`src/rtl/riscv_mem_pkg.sv`:
```
// Shared memory-stage definitions: store funct3 encodings, the store-queue
// FSM state type and the packed queue-entry layout.
package riscv_mem_pkg;

  localparam logic [2:0] FUNCT3_SB = 3'b000;
  localparam logic [2:0] FUNCT3_SH = 3'b001;
  localparam logic [2:0] FUNCT3_SW = 3'b010;

  typedef enum logic [1:0] {
    SQ_IDLE   = 2'd0,  // queue empty
    SQ_ACTIVE = 2'd1,  // queue holds at least one store
    SQ_FLUSH  = 2'd2   // draining for a fence, new stores refused
  } sq_state_e;

  // One queued store: word address, byte enables and lane-replicated data.
  typedef struct packed {
    logic [29:0] waddr;
    logic [3:0]  be;
    logic [31:0] wdata;
  } sq_entry_t;

endpackage

```
`src/rtl/store_queue_ctrl_if.sv`:
```
// Pipeline-side and memory-side signals of the store queue. The controller
// connects through the slave modport; the pipeline/memory side uses master.
interface store_queue_ctrl_if;

  logic        st_valid;
  logic [2:0]  st_funct3;
  logic [31:0] st_addr;
  logic [31:0] st_data;
  logic        st_ready;

  logic        ld_valid;
  logic [31:0] ld_addr;
  logic        ld_hazard;

  logic        flush_req;
  logic        flush_done;

  logic        dmem_we;
  logic [3:0]  dmem_be;
  logic [31:0] dmem_addr;
  logic [31:0] dmem_wdata;
  logic        st_err;

  modport master (
    output st_valid, st_funct3, st_addr, st_data, ld_valid, ld_addr, flush_req,
    input  st_ready, ld_hazard, flush_done, dmem_we, dmem_be, dmem_addr,
           dmem_wdata, st_err
  );

  modport slave (
    input  st_valid, st_funct3, st_addr, st_data, ld_valid, ld_addr, flush_req,
    output st_ready, ld_hazard, flush_done, dmem_we, dmem_be, dmem_addr,
           dmem_wdata, st_err
  );

endinterface

```
`src/rtl/store_lane_fmt.sv`:
```
// Store lane formatter: turns a raw store (funct3, byte address, rs2) into a
// queue entry with byte enables and lane-replicated write data.
// Optional feature: define STORE_MISALIGN_TRAP_EN to reject misaligned SH/SW;
// otherwise the low address bits are ignored and the access is force-aligned.
module store_lane_fmt
  import riscv_mem_pkg::*;
(
  input  logic [2:0]  funct3,
  input  logic [31:0] addr,
  input  logic [31:0] data,
  output sq_entry_t   entry,
  output logic        ok
);

  // Decode width and build byte enables / replicated data.
  always_comb begin
    // NOTE: every output gets a default before the case so no path can leave
    // a value unassigned and infer a latch.
    entry.waddr = addr[31:2];
    entry.be    = 4'b0000;
    entry.wdata = data;
    ok          = 1'b0;
    case (funct3)
      FUNCT3_SB: begin
        entry.be    = 4'b0001 << addr[1:0];
        entry.wdata = {4{data[7:0]}};
        ok          = 1'b1;
      end
      FUNCT3_SH: begin
        entry.be    = 4'b0011 << {addr[1], 1'b0};
        entry.wdata = {2{data[15:0]}};
`ifdef STORE_MISALIGN_TRAP_EN
        ok          = !addr[0];
`else
        ok          = 1'b1;
`endif
      end
      FUNCT3_SW: begin
        entry.be    = 4'b1111;
        entry.wdata = data;
`ifdef STORE_MISALIGN_TRAP_EN
        ok          = (addr[1:0] == 2'b00);
`else
        ok          = 1'b1;
`endif
      end
      default: ok = 1'b0;
    endcase
  end

endmodule

```
`src/rtl/store_queue_ctrl.sv`:
```
// Store queue controller: buffers MEM-stage stores in a small FIFO and drains
// them to data memory whenever the load path does not need the port. Loads
// hitting a queued word are stalled via ld_hazard; flush_req drains the queue
// and answers with a one-cycle flush_done.
// Optional feature: STORE_MISALIGN_TRAP_EN (see store_lane_fmt).
module store_queue_ctrl
  import riscv_mem_pkg::*;
#(
  parameter int DEPTH = 2
) (
  input  logic               clk,
  input  logic               rst,
  store_queue_ctrl_if.slave  sq
);

  localparam int              PTR_W   = $clog2(DEPTH);
  localparam logic [PTR_W:0]  DEPTH_C = (PTR_W + 1)'(DEPTH);

  sq_entry_t        mem [DEPTH];
  logic [PTR_W-1:0] head;
  logic [PTR_W-1:0] tail;
  logic [PTR_W:0]   count;
  logic [PTR_W:0]   count_nxt;
  sq_state_e        state;
  logic             flush_done_q;
  logic             st_err_q;

  sq_entry_t        fmt_entry;
  logic             fmt_ok;
  logic             st_ready_w;
  logic             hit;
  logic             accept;
  logic             push;
  logic             pop;
  logic             load_owns;
  logic             unused_ld_lsb;

  store_lane_fmt u_fmt (
    .funct3 (sq.st_funct3),
    .addr   (sq.st_addr),
    .data   (sq.st_data),
    .entry  (fmt_entry),
    .ok     (fmt_ok)
  );

  assign st_ready_w    = (count < DEPTH_C) && (state != SQ_FLUSH);
  assign accept        = sq.st_valid && st_ready_w;
  assign push          = accept && fmt_ok;
  assign unused_ld_lsb = ^sq.ld_addr[1:0];

  // Word-address match of the load against every occupied queue slot.
  always_comb begin
    hit = 1'b0;
    for (int i = 0; i < DEPTH; i++) begin
      if (({1'b0, PTR_W'(i) - head} < count) && (mem[i].waddr == sq.ld_addr[31:2]))
        hit = 1'b1;
    end
  end

  assign sq.ld_hazard = sq.ld_valid && hit;

  // Port arbitration: a hazard-free load wins unless a flush is draining.
  assign load_owns = sq.ld_valid && !sq.ld_hazard && (state != SQ_FLUSH);
  assign pop       = (count != '0) && !load_owns;

  assign sq.st_ready   = st_ready_w;
  assign sq.dmem_we    = pop;
  assign sq.dmem_be    = pop ? mem[head].be : 4'b0000;
  assign sq.dmem_wdata = mem[head].wdata;
  assign sq.dmem_addr  = load_owns ? {sq.ld_addr[31:2], 2'b00} : {mem[head].waddr, 2'b00};
  assign sq.flush_done = flush_done_q;
  assign sq.st_err     = st_err_q;

  // Occupancy after this cycle's push/pop.
  always_comb begin
    count_nxt = count;
    case ({push, pop})
      2'b10:   count_nxt = count + (PTR_W + 1)'(1);
      2'b01:   count_nxt = count - (PTR_W + 1)'(1);
      default: count_nxt = count;
    endcase
  end

  // Queue storage write at the tail.
  always_ff @(posedge clk) begin
    // NOTE: entry storage is deliberately not reset; count and the pointers
    // define which slots are live, so clearing them discards the contents.
    if (push) mem[tail] <= fmt_entry;
  end

  // Control FSM with pointers, count and registered pulse outputs.
  always_ff @(posedge clk) begin
    // NOTE: non-blocking assignments so every register here samples the
    // pre-edge values, independent of statement order.
    if (rst) begin
      state        <= SQ_IDLE;
      head         <= '0;
      tail         <= '0;
      count        <= '0;
      flush_done_q <= 1'b0;
      st_err_q     <= 1'b0;
    end else begin
      st_err_q     <= accept && !fmt_ok;
      flush_done_q <= 1'b0;
      count        <= count_nxt;
      if (push) tail <= tail + PTR_W'(1);
      if (pop)  head <= head + PTR_W'(1);
      case (state)
        SQ_IDLE, SQ_ACTIVE: begin
          if (sq.flush_req) begin
            if (count_nxt == '0) begin
              state        <= SQ_IDLE;
              flush_done_q <= 1'b1;
            end else begin
              state <= SQ_FLUSH;
            end
          end else begin
            state <= (count_nxt == '0) ? SQ_IDLE : SQ_ACTIVE;
          end
        end
        SQ_FLUSH: begin
          if (count_nxt == '0) begin
            state        <= SQ_IDLE;
            flush_done_q <= 1'b1;
          end
        end
        default: state <= SQ_IDLE;
      endcase
    end
  end

endmodule

```
`src/flat_wrapper.sv`:
```
// flat-port wrapper written by rule: the top's interface ports become plain ports
module store_queue_ctrl_flat import riscv_mem_pkg::*;
#(
  parameter int DEPTH = 2
)
  (clk, rst, sq_st_valid, sq_st_funct3, sq_st_addr, sq_st_data, sq_ld_valid, sq_ld_addr, sq_flush_req, sq_st_ready, sq_ld_hazard, sq_flush_done, sq_dmem_we, sq_dmem_be, sq_dmem_addr, sq_dmem_wdata, sq_st_err);
  store_queue_ctrl_if sq_i ();
  input  logic clk;
  input  logic rst;
  input wire logic [$bits(sq_i.st_valid)-1:0] sq_st_valid;
  input wire logic [$bits(sq_i.st_funct3)-1:0] sq_st_funct3;
  input wire logic [$bits(sq_i.st_addr)-1:0] sq_st_addr;
  input wire logic [$bits(sq_i.st_data)-1:0] sq_st_data;
  input wire logic [$bits(sq_i.ld_valid)-1:0] sq_ld_valid;
  input wire logic [$bits(sq_i.ld_addr)-1:0] sq_ld_addr;
  input wire logic [$bits(sq_i.flush_req)-1:0] sq_flush_req;
  output wire logic [$bits(sq_i.st_ready)-1:0] sq_st_ready;
  output wire logic [$bits(sq_i.ld_hazard)-1:0] sq_ld_hazard;
  output wire logic [$bits(sq_i.flush_done)-1:0] sq_flush_done;
  output wire logic [$bits(sq_i.dmem_we)-1:0] sq_dmem_we;
  output wire logic [$bits(sq_i.dmem_be)-1:0] sq_dmem_be;
  output wire logic [$bits(sq_i.dmem_addr)-1:0] sq_dmem_addr;
  output wire logic [$bits(sq_i.dmem_wdata)-1:0] sq_dmem_wdata;
  output wire logic [$bits(sq_i.st_err)-1:0] sq_st_err;
  assign sq_i.st_valid = sq_st_valid;
  assign sq_i.st_funct3 = sq_st_funct3;
  assign sq_i.st_addr = sq_st_addr;
  assign sq_i.st_data = sq_st_data;
  assign sq_i.ld_valid = sq_ld_valid;
  assign sq_i.ld_addr = sq_ld_addr;
  assign sq_i.flush_req = sq_flush_req;
  assign sq_st_ready = sq_i.st_ready;
  assign sq_ld_hazard = sq_i.ld_hazard;
  assign sq_flush_done = sq_i.flush_done;
  assign sq_dmem_we = sq_i.dmem_we;
  assign sq_dmem_be = sq_i.dmem_be;
  assign sq_dmem_addr = sq_i.dmem_addr;
  assign sq_dmem_wdata = sq_i.dmem_wdata;
  assign sq_st_err = sq_i.st_err;
  store_queue_ctrl #(.DEPTH(DEPTH)) u_core (.clk(clk), .rst(rst), .sq(sq_i));
endmodule
```
`config.mk`:
```
export PLATFORM = asap7
export DESIGN_NAME = store_queue_ctrl_flat
export DESIGN_NICKNAME = d
export VERILOG_FILES = /design/src/rtl/riscv_mem_pkg.sv /design/src/rtl/store_queue_ctrl_if.sv /design/src/rtl/store_lane_fmt.sv /design/src/rtl/store_queue_ctrl.sv /design/src/flat_wrapper.sv
export SDC_FILE = /design/constraint.sdc
export NUM_CORES = 1
export LEC_CHECK = 0
export ABC_AREA = 1
export ABC_CLOCK_PERIOD_IN_PS = 420
export BUFFER_PORTS_ARGS = -buffer_cell BUFx4_ASAP7_75t_R
export CAP_MARGIN = 25
export CORE_ASPECT_RATIO = 2
export CORE_MARGIN = 1
export CORE_UTILIZATION = 35
export CORNER = TC
export DETAILED_ROUTE_END_ITERATION = 7
export PLACE_DENSITY = 0.62
export SLEW_MARGIN = 40
export SYNTH_ARGS = -nofsm -noshare
export SYNTH_HDL_FRONTEND = slang
export SYNTH_SLANG_ARGS = --single-unit
```
`constraint.sdc`:
```
# times in ps, capacitances in fF
create_clock -name clk -period 420 [get_ports clk]
set_clock_uncertainty 10 [all_clocks]
set_input_delay 105 -clock clk [delete_from_list [all_inputs] [get_ports clk]]
set_output_delay 105 -clock clk [all_outputs]
set_load 1 [all_outputs]
```
==> results.md, run 1 <==
## Outcome
- **outcome** finished with violations
- **violated checks** setup timing

## Power and ir drop
- **IR drop worst, VDD** 3.89 mV
- **power density over the cells** 13000 nW/um^2
- **static leakage** 147 nW
- **total power consumption of the routed design** 2.14 mW

## Critical path
- **Largest stage delay, worst path** 66 ps
- **signal arrival time at the worst endpoint** 398 ps
- **cell family with the largest share of critical-path delay** simple AND/OR/NAND/NOR gates
- **critical setup path kind** reg2out
- **element type at the critical path start** register
- **cell at the slowest stage of the critical path** DFFHQNx1_ASAP7_75t_R
- **ordered cell list for the critical path** NAND2x1, OAI21x1, NOR2x1, NAND2x1, NOR2x1, NAND2x1, NOR2x1, BUFx3, NOR3x2, INVx4, BUFx6f, AO21x1, BUFx4f
- **maximum fanout along the worst path** 6
- **Required @ worst endpoint** 305 ps
- **crit path capture type** output pin
- **combined buffer and inverter count along the critical path** 4

## Timing
- **Slew headroom** 58.0%
- **count of endpoints failing setup in the final report** 36
- **Fin Setup TNS** -3034 ps
- **final hold vios** 0
- **maximum clock rate** 1950 MHz
- **crit path setup slack, layout** -93.2 ps
- **max-slew violation count** 0
- **Worst Max-Slew Pin Slew** 134 ps
- **final period utilization** 122%
- **min cycle time layout** 513 ps
- **unrepaired setup endpoints after global routing** yes

## Clock network
- **clock sink count** 141
- **CTS H-tree lvls** 4
- **clock network latency to the later pin of the worst-skew pair** 80 ps
- **clock-pin slew of the registers on the worst-case setup and hold paths** 14 ps
- **cell at the root of the clock tree** BUFx8_ASAP7_75t_R
- **clock tree from TritonCTS** done
- **clock buffer depth** 2
- **hold_buf cts** 0
- **number of buffers added by the clock tree synthesis step** 17

## Global route
- **global-route total usage across every layer** 9.45%
- **pin count of the biggest net entering global routing** 47
- **wire length of the first global-routing pass** 5.01 mm
- **global-route congestion overflow total** 0
- **vias in the first global route** 9222

## Final layout
- **diodes inserted** 0
- **P&R area growth vs syn** 32.2%
- **final std cell area, no fill** 165 sq um
- **fraction of layout cells with a size suffix above 1** 37.8%
- **number of fill cells in the layout** 1895
- **fraction of the core area covered by cells at the end of the flow** 46.8%
- **layout net count** 1436

## Drt
- **number of remaining DRC errors** 0
- **per-cell via count in the routed design** 6.20
- **Post-Route WL** 3.38 mm
- **ANT nets after route** 0
- **DR vias** 9551
- **DR WL/cell** 2.19 um
- **number of search-and-repair iterations in the first detailed-routing pass** 4
- **number of DRC markers after the initial detailed-route iteration** 145

## Flow run
- **# Max-Cap Violations** 0

## Place
- **post-placement worst setup slack** -81.2 ps
- **final weighted congestion in routability-driven placement** 0.593
- **Area after DPL** 154 sq um
- **DP Wirelength** 2.74 mm
- **number of buffer cells added on primary ports** 172

## Logic synthesis
- **synth warn** 1
- **fraction of synthesis flops using an asynchronous set or reset pin** 0%
- **number of distinct library cell variants in the gate-level netlist after synthesis** 37
- **synthesized area divided by synthesized cell count** 0.117 sq um
- **register bit count reported by yosys** 141
- **most used standard cell by instance count after synthesis** NOR2x1_ASAP7_75t_R
- **cell area after synthesis** 125 sq um
- **top post-synthesis cells by area** DFFHQNx1_ASAP7_75t_R, NOR2x1_ASAP7_75t_R, AO21x1_ASAP7_75t_R
- **number of instances in the synthesized netlist** 1068
- **register area share after synthesis** 32.9%
- **commonest register cell after synthesis** DFFHQNx1_ASAP7_75t_R
- **dominant cell type by area after synthesis** DFFHQNx1_ASAP7_75t_R
- **area share of the leading cell type in the synthesized netlist** 32.9%
- **cell types with the highest counts after synthesis** NOR2x1_ASAP7_75t_R, AO21x1_ASAP7_75t_R, DFFHQNx1_ASAP7_75t_R

## Floorplan
- **overall die height** 28.7 um
- **placeable core area** 353 sq um
- **number of rows in the core area** 98
- **Die Footprint** 441 sq um
- **Die X** 15.4 um
- **initial core utilization** 35.4%
- **boundary pin count** 177

## Hold path
- **Min-Delay Path Class** in2reg

-- timing repair --
action                                  4_1_cts  5_1_grt
pin swaps                                    49       37
gates resized for setup                      49        2
setup buffers                                10        3
gates cloned                                  2        0
endpoints found under the setup margin       43       36
-- per-layer routing --
layer / vias up / global-route usage [%] / wire (um)
M2: 5058 / 16.5 / 1080
M3: 440 / 22.0 / 1880
M1: 3958 / - / -
M4: 93 / 3.00 / 265
M7: - / 0 / 0
M6: 0 / 0.0438 / 0
M5: 2 / 3.78 / 151
-- sequential cells by signal, summed over array words and instances, names as in the netlist, named ones only --
name	cells
u_core.count	2
u_core.head	1
u_core.mem	132
u_core.sq.flush_done	1
u_core.sq.st_err	1
u_core.state	2
u_core.tail	1
-- worst reg2reg max path, stage by stage, from the launching register on --
cell	delay, ps
DFFHQNx1_ASAP7_75t_R	63
INVx2_ASAP7_75t_R	17
BUFx3_ASAP7_75t_R	25
NOR2x2_ASAP7_75t_R	13
AND2x2_ASAP7_75t_R	29
AND2x4_ASAP7_75t_R	31
INVx6_ASAP7_75t_R	16
NOR2x2_ASAP7_75t_R	36
BUFx6f_ASAP7_75t_R	48
NOR2x1_ASAP7_75t_R	40
AO21x2_ASAP7_75t_R	28
-- layout by cell type (no fill, tap or decap), drive strengths merged --
master,instances
AO21,220
INV,133
AND5,8
BUF,329
OAI22,3
CKINVDC,4
DFFHQN,141
NOR2,231
OA21,15
AOI211,5
AOI21,11
TIELO,2
XOR2,33
NAND2,66
OA22,4
AND3,37
OAI21,21
NOR3,2
XNOR2,17
AND4,10
NAND3,2
OR3,11
OR2,6
OA211,8
AND2,22
AOI22,4
-- area by class of cell --
class / count / area [sq um] / share of cell area, %
clock inverter: 11 / 2.11 / 1.28
timing repair buffer: 308 / 31.2 / 18.9
sequential: 141 / 41.2 / 24.9
tie: 2 / 0.0875 / 0.0529
multi-input combinational: 736 / 72.4 / 43.8
clock buffer: 21 / 6.82 / 4.13
inverter: 126 / 5.80 / 3.51
tap: 196 / 5.72 / 3.46
-- through the flow --
stage	std cells	hold slack (ps)
floorplan	1069	42.0
global placement	1497	42.9
detailed placement	1497	43.4
CTS	1539	34.1
global route	1541	34.5
finish	1541	38.1
-- logic make-up after synthesis --
group	synth area share, %
other	0.0350
AO/OA/AOI/OAI	22.8
buffers and inverters	9.34
XOR/XNOR	6.43
AND/OR/NAND/NOR	28.5
flip-flops	32.9
-- report_power, final --
part           internal, mW  total (mW)  switching [mW]
sequential            0.616       0.715          0.0990
clock                 0.369       0.584           0.215
combinational         0.495       0.843           0.348
-- path summary, 6_finish.rpt --
kind	startpoint	endpoint	slack, ps	cells after the start
setup / recovery	u_core.mem[0][47]	sq_dmem_addr[3]	-93	13
hold / removal	rst	register	38	2
setup reg to reg	u_core.count[1]	u_core.mem[1][64]	58	10
hold reg to reg	u_core.mem[1][14]	u_core.mem[1][14]	43	1
Power figures use the tool's default switching activity.
==> run 2: changes to the inputs <==
--- a/config.mk
+++ b/config.mk
@@ -15,6 +15,7 @@
 export CORNER = TC
 export DETAILED_ROUTE_END_ITERATION = 7
 export PLACE_DENSITY = 0.62
+export SETUP_SLACK_MARGIN = 15.0
 export SLEW_MARGIN = 40
 export SYNTH_ARGS = -nofsm -noshare
 export SYNTH_HDL_FRONTEND = slang
==> results.md, run 2 (synthesized netlist as in run 1, its figures left out) <==
## Final layout
- **sequential cell area in the final layout** 41.2 sq um, unchanged
- **leading registers by flop count** u_core.mem x132, u_core.count x2, u_core.state x2, unchanged
- **P&R area growth vs syn** 33.1%, was 32.2%
- **most used cells in the layout excluding fill and tap cells** NOR2x1_ASAP7_75t_R, AO21x1_ASAP7_75t_R, DFFHQNx1_ASAP7_75t_R, unchanged
- **final std cell area, no fill** 166 sq um, was 165 sq um
- **leading cell type in the layout, fill and taps excluded** NOR2x1_ASAP7_75t_R, unchanged
- **fraction of layout cells with a size suffix above 1** 38.3%, was 37.8%
- **layout net count** 1438, was 1436
- **number of flip-flops under the largest register name** 132, unchanged
- **most flop-heavy register** u_core.mem, unchanged
- **number of fill cells in the layout** 1900, was 1895
- **Multi-input gate area** 72.7 sq um, was 72.4 sq um
- **diodes inserted** 0, unchanged

## Critical path
- **combined buffer and inverter count along the critical path** 4, unchanged
- **ordered cell list for the critical path** NAND2x1, OAI21x1, NOR2x1, NAND2x1, NOR2x1, NAND2x1, NOR2x1, BUFx3, NOR3x2, INVx4, BUFx6f, AO21x1, BUFx4f, unchanged
- **Largest stage delay, worst path** 66 ps, about the same
- **signal arrival time at the worst endpoint** 397 ps, was 398 ps
- **critical setup path kind** reg2out, unchanged
- **crit path capture type** output pin, unchanged
- **cell family with the largest share of critical-path delay** simple AND/OR/NAND/NOR gates, unchanged
- **cell at the slowest stage of the critical path** DFFHQNx1_ASAP7_75t_R, unchanged
- **maximum fanout along the worst path** 6, unchanged
- **element type at the critical path start** register, unchanged
- **Required @ worst endpoint** 305 ps, about the same

## Clock network
- **number of buffers added by the clock tree synthesis step** 17, unchanged
- **cell at the root of the clock tree** BUFx8_ASAP7_75t_R, unchanged
- **CTS H-tree lvls** 4, unchanged
- **hold_buf cts** 0, unchanged
- **clock network latency to the later pin of the worst-skew pair** 80 ps, about the same
- **clock sink count** 141, unchanged
- **clock buffer depth** 2, unchanged
- **clock tree from TritonCTS** done, unchanged
- **clock-pin slew of the registers on the worst-case setup and hold paths** 14 ps, about the same

## Drt
- **Post-Route WL** 3.41 mm, was 3.38 mm
- **number of search-and-repair iterations in the first detailed-routing pass** 4, unchanged
- **number of remaining DRC errors** 0, unchanged
- **DR vias** 9628, was 9551
- **ANT nets after route** 0, unchanged
- **per-cell via count in the routed design** 6.24, was 6.20
- **number of DRC markers after the initial detailed-route iteration** 153, was 145
- **DR WL/cell** 2.21 um, was 2.19 um

## Global route
- **pin count of the biggest net entering global routing** 47, unchanged
- **global-route congestion overflow total** 0, unchanged
- **wire length of the first global-routing pass** 5.01 mm, about the same
- **global-route total usage across every layer** 9.45%, unchanged
- **vias in the first global route** 9219, was 9222

## Timing
- **Worst Max-Slew Pin Slew** 133 ps, was 134 ps
- **unrepaired setup endpoints after global routing** yes, unchanged
- **crit path setup slack, layout** -91.6 ps, was -93.2 ps
- **min cycle time layout** 512 ps, was 513 ps
- **Slew headroom** 58.4%, was 58.0%
- **count of endpoints failing setup in the final report** 36, unchanged
- **final period utilization** 122%, about the same
- **final hold vios** 0, unchanged
- **smallest hold slack** 38.3 ps, was 38.1 ps
- **max-slew violation count** 0, unchanged
- **maximum clock rate** 1950 MHz, about the same

## Place
- **Area after DPL** 154 sq um, unchanged
- **number of buffer cells added on primary ports** 172, unchanged
- **final weighted congestion in routability-driven placement** 0.593, unchanged
- **post-placement worst setup slack** -81.2 ps, unchanged
- **DP Wirelength** 2.74 mm, unchanged

## Floorplan
- **number of rows in the core area** 98, unchanged
- **placeable core area** 353 sq um, unchanged
- **initial core utilization** 35.4%, unchanged
- **overall die height** 28.7 um, unchanged
- **boundary pin count** 177, unchanged
- **Die X** 15.4 um, unchanged
- **Die Footprint** 441 sq um, unchanged

## Outcome
- **violated checks** setup timing, unchanged
- **outcome** finished with violations, unchanged

## Power and ir drop
- **fraction of power spent switching nets** 31.0%, was 30.9%
- **total power consumption of the routed design** 2.15 mW, was 2.14 mW
- **sequential power share** 33.3%, was 33.4%
- **combinational fraction of design power** 39.5%, was 39.4%
- **Clock Power Share** 27.2%, was 27.3%
- **internal power** 1.48 mW, about the same
- **Net Switching** 0.668 mW, was 0.662 mW
- **static leakage** 149 nW, was 147 nW
- **power density over the cells** 12900 nW/um^2, was 13000 nW/um^2
- **IR drop worst, VDD** 4.12 mV, was 3.89 mV

## Flow run
- **# Max-Cap Violations** 0, unchanged

## Hold path
- **Min-Delay Path Class** in2reg, unchanged

run 2: changes by cell type in the layout (fill, tap and decap cells not counted), sizes merged:
cell  before  now
BUF      329  331
run 2: worst register-to-register path, stage by stage (launching register included):
cell and delay (ps):
DFFHQNx1_ASAP7_75t_R 63, INVx2_ASAP7_75t_R 18, BUFx3_ASAP7_75t_R 25, NOR2x2_ASAP7_75t_R 13
AND2x2_ASAP7_75t_R 29, AND2x4_ASAP7_75t_R 31, INVx6_ASAP7_75t_R 16, NOR2x2_ASAP7_75t_R 37
BUFx6f_ASAP7_75t_R 50, NOR2x1_ASAP7_75t_R 36, AO21x2_ASAP7_75t_R 27
run 2: area by class of cell:
type	instances	area share (%)
Timing Repair Buffer	310	19.2
Inverter	126	3.49
Sequential cell	141	24.7
Multi-Input combinational cell	736	43.7
Clock inverter	11	1.27
Tie cell	2	0.0526
Clock buffer	21	4.10
Tap cell	196	3.43
run 2: layer usage:
layer / up-vias / track usage, % / routed length (um)
M7: - / 0 / 0
M6: 0 / 0.0438 / 0
M5: 2 / 3.78 / 150
M4: 90 / 3.00 / 265
M3: 440 / 22.0 / 1910
M2: 5134 / 16.5 / 1090
M1: 3962 / - / -
run 2: worst paths after layout:
kind / from / to / slack [ps] / cells after the start
min: rst / register / 38 / 2
max: u_core.mem[0][47] / sq_dmem_addr[3] / -92 / 13
min reg2reg: u_core.mem[1][14] / u_core.mem[1][14] / 43 / 1
max reg2reg: u_core.count[1] / u_core.mem[1][64] / 60 / 10
run 2: repair_timing:
item | 4_1_cts | 5_1_grt
setup endpoints to repair | 66 | 52
resized for setup | 51 | 19
gates cloned | 2 | 1
setup buffers | 10 | 4
pin swaps | 49 | 39
run 2: per-stage QoR:
stage	TNS, ps	utilization [%]	std cells
2_1_floorplan	-494	-	1069
3_3_place_gp	-2734	43.7	1497
3_5_place_dp	-2748	43.7	1497
4_1_cts	-3037	46.8	1539
5_1_grt	-3523	47.1	1543
6_report	-2968	47.1	1543
run 2: power groups by stage:
stage / clock network, mW / registers, mW / logic (mW)
6_report: 0.585 / 0.717 / 0.851
5_1_grt: 0.603 / 0.725 / 0.888
4_1_cts: 0.589 / 0.716 / 0.847
3_5_place_dp: 0 / 0.729 / 0.825
3_3_place_gp: 0 / 0.727 / 0.823
2_1_floorplan: 0 / 0.744 / 0.513
==> run 3: changes to the inputs <==
--- a/config.mk
+++ b/config.mk
@@ -5,12 +5,11 @@
 export SDC_FILE = /design/constraint.sdc
 export NUM_CORES = 1
 export LEC_CHECK = 0
-export ABC_AREA = 1
 export ABC_CLOCK_PERIOD_IN_PS = 420
 export BUFFER_PORTS_ARGS = -buffer_cell BUFx4_ASAP7_75t_R
 export CAP_MARGIN = 25
 export CORE_ASPECT_RATIO = 2
-export CORE_MARGIN = 1
+export CORE_MARGIN = 1.2
 export CORE_UTILIZATION = 35
 export CORNER = TC
 export DETAILED_ROUTE_END_ITERATION = 7
@@ -20,3 +19,4 @@
 export SYNTH_ARGS = -nofsm -noshare
 export SYNTH_HDL_FRONTEND = slang
 export SYNTH_SLANG_ARGS = --single-unit
+export TNS_END_PERCENT = 5
==> results.md, run 3 <==
## Final layout
- **most flop-heavy register** u_core.mem, unchanged
- **layout net count** 1349, was 1438
- **P&R area growth vs syn** 29.1%, was 33.1%
- **number of flip-flops under the largest register name** 132, unchanged
- **leading cell type in the layout, fill and taps excluded** BUFx4_ASAP7_75t_R, was NOR2x1_ASAP7_75t_R
- **leading registers by flop count** u_core.mem x132, u_core.count x2, u_core.state x2, unchanged
- **most used cells in the layout excluding fill and tap cells** BUFx4_ASAP7_75t_R, DFFHQNx1_ASAP7_75t_R, AO21x1_ASAP7_75t_R, was NOR2x1_ASAP7_75t_R, AO21x1_ASAP7_75t_R, DFFHQNx1_ASAP7_75t_R
- **final std cell area, no fill** 158 sq um, was 166 sq um
- **diodes inserted** 0, unchanged
- **fraction of layout cells with a size suffix above 1** 47.5%, was 38.3%

## Critical path
- **Crit Reg-Reg Endpoint** u_core.mem[1][61], was u_core.mem[1][64]
- **cell type with the highest occurrence count on the critical path** OR4x1_ASAP7_75t_R
- **element type at the critical path start** register, unchanged
- **startpoint of the lowest-slack register-to-register path** u_core.count[1], unchanged
- **Required @ worst endpoint** 305 ps, about the same
- **maximum fanout along the worst path** 14, was 6
- **signal arrival time at the worst endpoint** 434 ps, was 397 ps
- **critical setup path kind** reg2out, unchanged
- **crit path capture type** output pin, unchanged
- **number of cells on the worst reg-to-reg path** 7, was 10
- **FF-to-FF setup slack** 62 ps, was 60 ps
- **cell at the slowest stage of the critical path** OR4x2_ASAP7_75t_R, was DFFHQNx1_ASAP7_75t_R
- **Largest stage delay, worst path** 60 ps, was 66 ps
- **ordered cell list for the critical path** XNOR2x2, OR4x1, OR4x1, OR4x2, NAND3x2, BUFx6f, AND3x1, BUFx4f, was NAND2x1, OAI21x1, NOR2x1, NAND2x1, NOR2x1, NAND2x1, NOR2x1, BUFx3, NOR3x2, INVx4, BUFx6f, AO21x1, BUFx4f

## Drt
- **number of DRC markers after the initial detailed-route iteration** 135, was 153
- **number of remaining DRC errors** 0, unchanged
- **DR WL/cell** 2.45 um, was 2.21 um
- **DR WL M3** 1.94 mm, was 1.91 mm
- **Post-Route WL** 3.55 mm, was 3.41 mm
- **number of search-and-repair iterations in the first detailed-routing pass** 4, unchanged
- **WL M2** 1.12 mm, was 1.09 mm
- **DR vias** 9652, was 9628
- **per-cell via count in the routed design** 6.65, was 6.24
- **ANT nets after route** 0, unchanged
- **routed length on M4** 284 um, was 265 um

## Timing
- **max-slew violation count** 0, unchanged
- **count of endpoints failing setup in the final report** 36, unchanged
- **final hold vios** 0, unchanged
- **Slew headroom** 61.8%, was 58.4%
- **Worst Max-Slew Pin Slew** 122 ps, was 133 ps
- **maximum clock rate** 1820 MHz, was 1950 MHz
- **min cycle time layout** 549 ps, was 512 ps
- **crit path setup slack, layout** -129 ps, was -91.6 ps
- **unrepaired setup endpoints after global routing** yes, unchanged
- **final period utilization** 131%, was 122%

## Clock network
- **clock network latency to the later pin of the worst-skew pair** 81 ps, was 80 ps
- **CTS H-tree lvls** 4, unchanged
- **clock-pin slew of the registers on the worst-case setup and hold paths** 13 ps, was 14 ps
- **number of buffers added by the clock tree synthesis step** 17, unchanged
- **clock sink count** 141, unchanged
- **hold_buf cts** 0, unchanged
- **clock buffer depth** 2, unchanged
- **clock tree from TritonCTS** done, unchanged
- **cell at the root of the clock tree** BUFx8_ASAP7_75t_R, unchanged

## Power and ir drop
- **static leakage** 146 nW, was 149 nW
- **IR drop worst, VDD** 3.58 mV, was 4.12 mV
- **fraction of power spent switching nets** 28.5%, was 31.0%
- **total power consumption of the routed design** 1.91 mW, was 2.15 mW
- **combinational fraction of design power** 37.3%, was 39.5%
- **Net Switching** 0.545 mW, was 0.668 mW
- **Clock Power Share** 28.4%, was 27.2%
- **power density over the cells** 12100 nW/um^2, was 12900 nW/um^2
- **sequential power share** 34.2%, was 33.3%
- **internal power** 1.36 mW, was 1.48 mW

## Logic synthesis
- **dominant cell type by area after synthesis** DFFHQNx1_ASAP7_75t_R, unchanged
- **most used standard cell by instance count after synthesis** DFFHQNx1_ASAP7_75t_R, was NOR2x1_ASAP7_75t_R
- **number of instances in the synthesized netlist** 1025, was 1068
- **cell types with the highest counts after synthesis** DFFHQNx1_ASAP7_75t_R, AO21x1_ASAP7_75t_R, OA21x2_ASAP7_75t_R, was NOR2x1_ASAP7_75t_R, AO21x1_ASAP7_75t_R, DFFHQNx1_ASAP7_75t_R
- **commonest register cell after synthesis** DFFHQNx1_ASAP7_75t_R, unchanged
- **synth warn** 1, unchanged
- **synthesized area divided by synthesized cell count** 0.120 sq um, was 0.117 sq um
- **area share of the leading cell type in the synthesized netlist** 33.6%, was 32.9%
- **number of distinct library cell variants in the gate-level netlist after synthesis** 35, was 37
- **top post-synthesis cells by area** DFFHQNx1_ASAP7_75t_R, AO21x1_ASAP7_75t_R, OA21x2_ASAP7_75t_R, was DFFHQNx1_ASAP7_75t_R, NOR2x1_ASAP7_75t_R, AO21x1_ASAP7_75t_R
- **fraction of synthesis flops using an asynchronous set or reset pin** 0%, unchanged
- **cell area after synthesis** 123 sq um, was 125 sq um
- **register area share after synthesis** 33.6%, was 32.9%
- **register bit count reported by yosys** 141, unchanged

## Floorplan
- **initial core utilization** 35.5%, was 35.4%
- **number of rows in the core area** 97, was 98
- **boundary pin count** 177, unchanged
- **overall die height** 28.9 um, was 28.7 um
- **Die Footprint** 451 sq um, was 441 sq um
- **placeable core area** 345 sq um, was 353 sq um
- **Die X** 15.6 um, was 15.4 um

## Place
- **DP Wirelength** 2.79 mm, was 2.74 mm
- **number of buffer cells added on primary ports** 172, unchanged
- **final weighted congestion in routability-driven placement** 0.574, was 0.593
- **Area after DPL** 150 sq um, was 154 sq um

## Global route
- **global-route total usage across every layer** 9.48%, was 9.45%
- **vias in the first global route** 9302, was 9219
- **global-route congestion overflow total** 0, unchanged
- **wire length of the first global-routing pass** 5.17 mm, was 5.01 mm
- **pin count of the biggest net entering global routing** 79, was 47

## Hold path
- **Min-Delay Path Class** in2reg, unchanged
- **sink of the worst hold path** u_core.mem[0][0]
- **Hold Path Cell Cnt** 2, unchanged
- **source of the worst hold timing path** sq_st_data[0], was rst

## Outcome
- **violated checks** setup timing, unchanged
- **outcome** finished with violations, unchanged

## Flow run
- **# Max-Cap Violations** 0, unchanged

[run 3: cell types whose count changed after synthesis, moves of 20 or more]
cell	delta
AND4x1_ASAP7_75t_R	+27
AND2x2_ASAP7_75t_R	+37
AO21x1_ASAP7_75t_R	-46
NAND2x1_ASAP7_75t_R	+40
AND3x1_ASAP7_75t_R	-29
NOR2x1_ASAP7_75t_R	-163
OA211x2_ASAP7_75t_R	+20
BUFx2_ASAP7_75t_R	+30
XNOR2x2_ASAP7_75t_R	+28
XOR2x2_ASAP7_75t_R	-27
OR4x1_ASAP7_75t_R	+21
OA21x2_ASAP7_75t_R	+92
[run 3: routing by layer]
layer / vias to the layer above / global-route usage (%) / share of wire, %
M6: 0 / 0 / 0
M7: - / 0 / 0
M2: 5231 / 16.6 / 31
M4: 101 / 3.10 / 8.0
M3: 444 / 21.9 / 55
M1: 3876 / - / -
M5: 0 / 4.23 / 6.0
[run 3: worst max-delay path, delay by kind of cell, from the launching register on]
kind          cells  cell delay (ps)
xor+xnor          1               44
buf+inv           2               45
flops             1               59
simple gates      5              199
[run 3: power groups by stage]
stage               registers [mW]  clock network, mW  logic, mW
floorplan                    0.669                  0      0.467
CTS                          0.653              0.548      0.715
finish                       0.653              0.543      0.713
global placement             0.663                  0      0.706
global route                 0.660              0.560      0.745
detailed placement           0.664                  0      0.707
[run 3: through the flow]
stage	hold slack, ps	setup WS (ps)	cells	util (%)	setup TNS, ps
2_1_floorplan	53.8	-56.9	1026	-	-1845
3_3_place_gp	55.2	-116	1419	43.4	-3953
3_5_place_dp	55.4	-119	1419	43.4	-4035
4_1_cts	40.3	-132	1451	45.7	-4605
5_1_grt	40.4	-141	1451	45.8	-4879
6_report	43.6	-129	1451	45.8	-4469
[run 3: area by class of cell]
class | count | area [sq um]
sequential | 141 | 41.1
tie | 2 | 0.0875
clock buffer | 25 | 6.97
fill | 1828 | 187
timing repair buffer | 274 | 27.8
inverter | 101 | 4.42
tap | 194 | 5.66
clock inverter | 6 | 0.510
multi-input combinational | 708 | 71.5
[run 3: worst max path at each step]
stage                            startpoint                to  slack (ps)
after floorplan              sq_ld_addr[22]  sq_dmem_addr[24]         -57
after global placement       sq_ld_addr[29]     sq_dmem_be[2]        -116
after detailed placement     sq_ld_addr[22]     sq_dmem_be[0]        -119
after CTS                 u_core.mem[0][47]  sq_dmem_addr[11]        -132
after global routing      u_core.mem[1][46]     sq_dmem_be[0]        -141
final                     u_core.mem[0][55]     sq_dmem_be[2]        -129
[run 3: timing repair]
action	4_1_cts	5_1_grt
setup buffers	1	0
endpoints found under the setup margin	61	68
pin swaps	15	7
gates resized for setup	11	10
[run 3: cells by family (layout without fill, tap and decap cells)]
kind of cell | after synthesis | after routing | share of synthesized area (%)
flip-flops | 141 | 141 | 33.6
other | 1 | 2 | 0.0357
AND/OR/NAND/NOR | 344 | 344 | 25.9
buffers and inverters | 175 | 406 | 8.33
XOR/XNOR | 52 | 52 | 6.83
AO/OA/AOI/OAI | 312 | 312 | 25.3
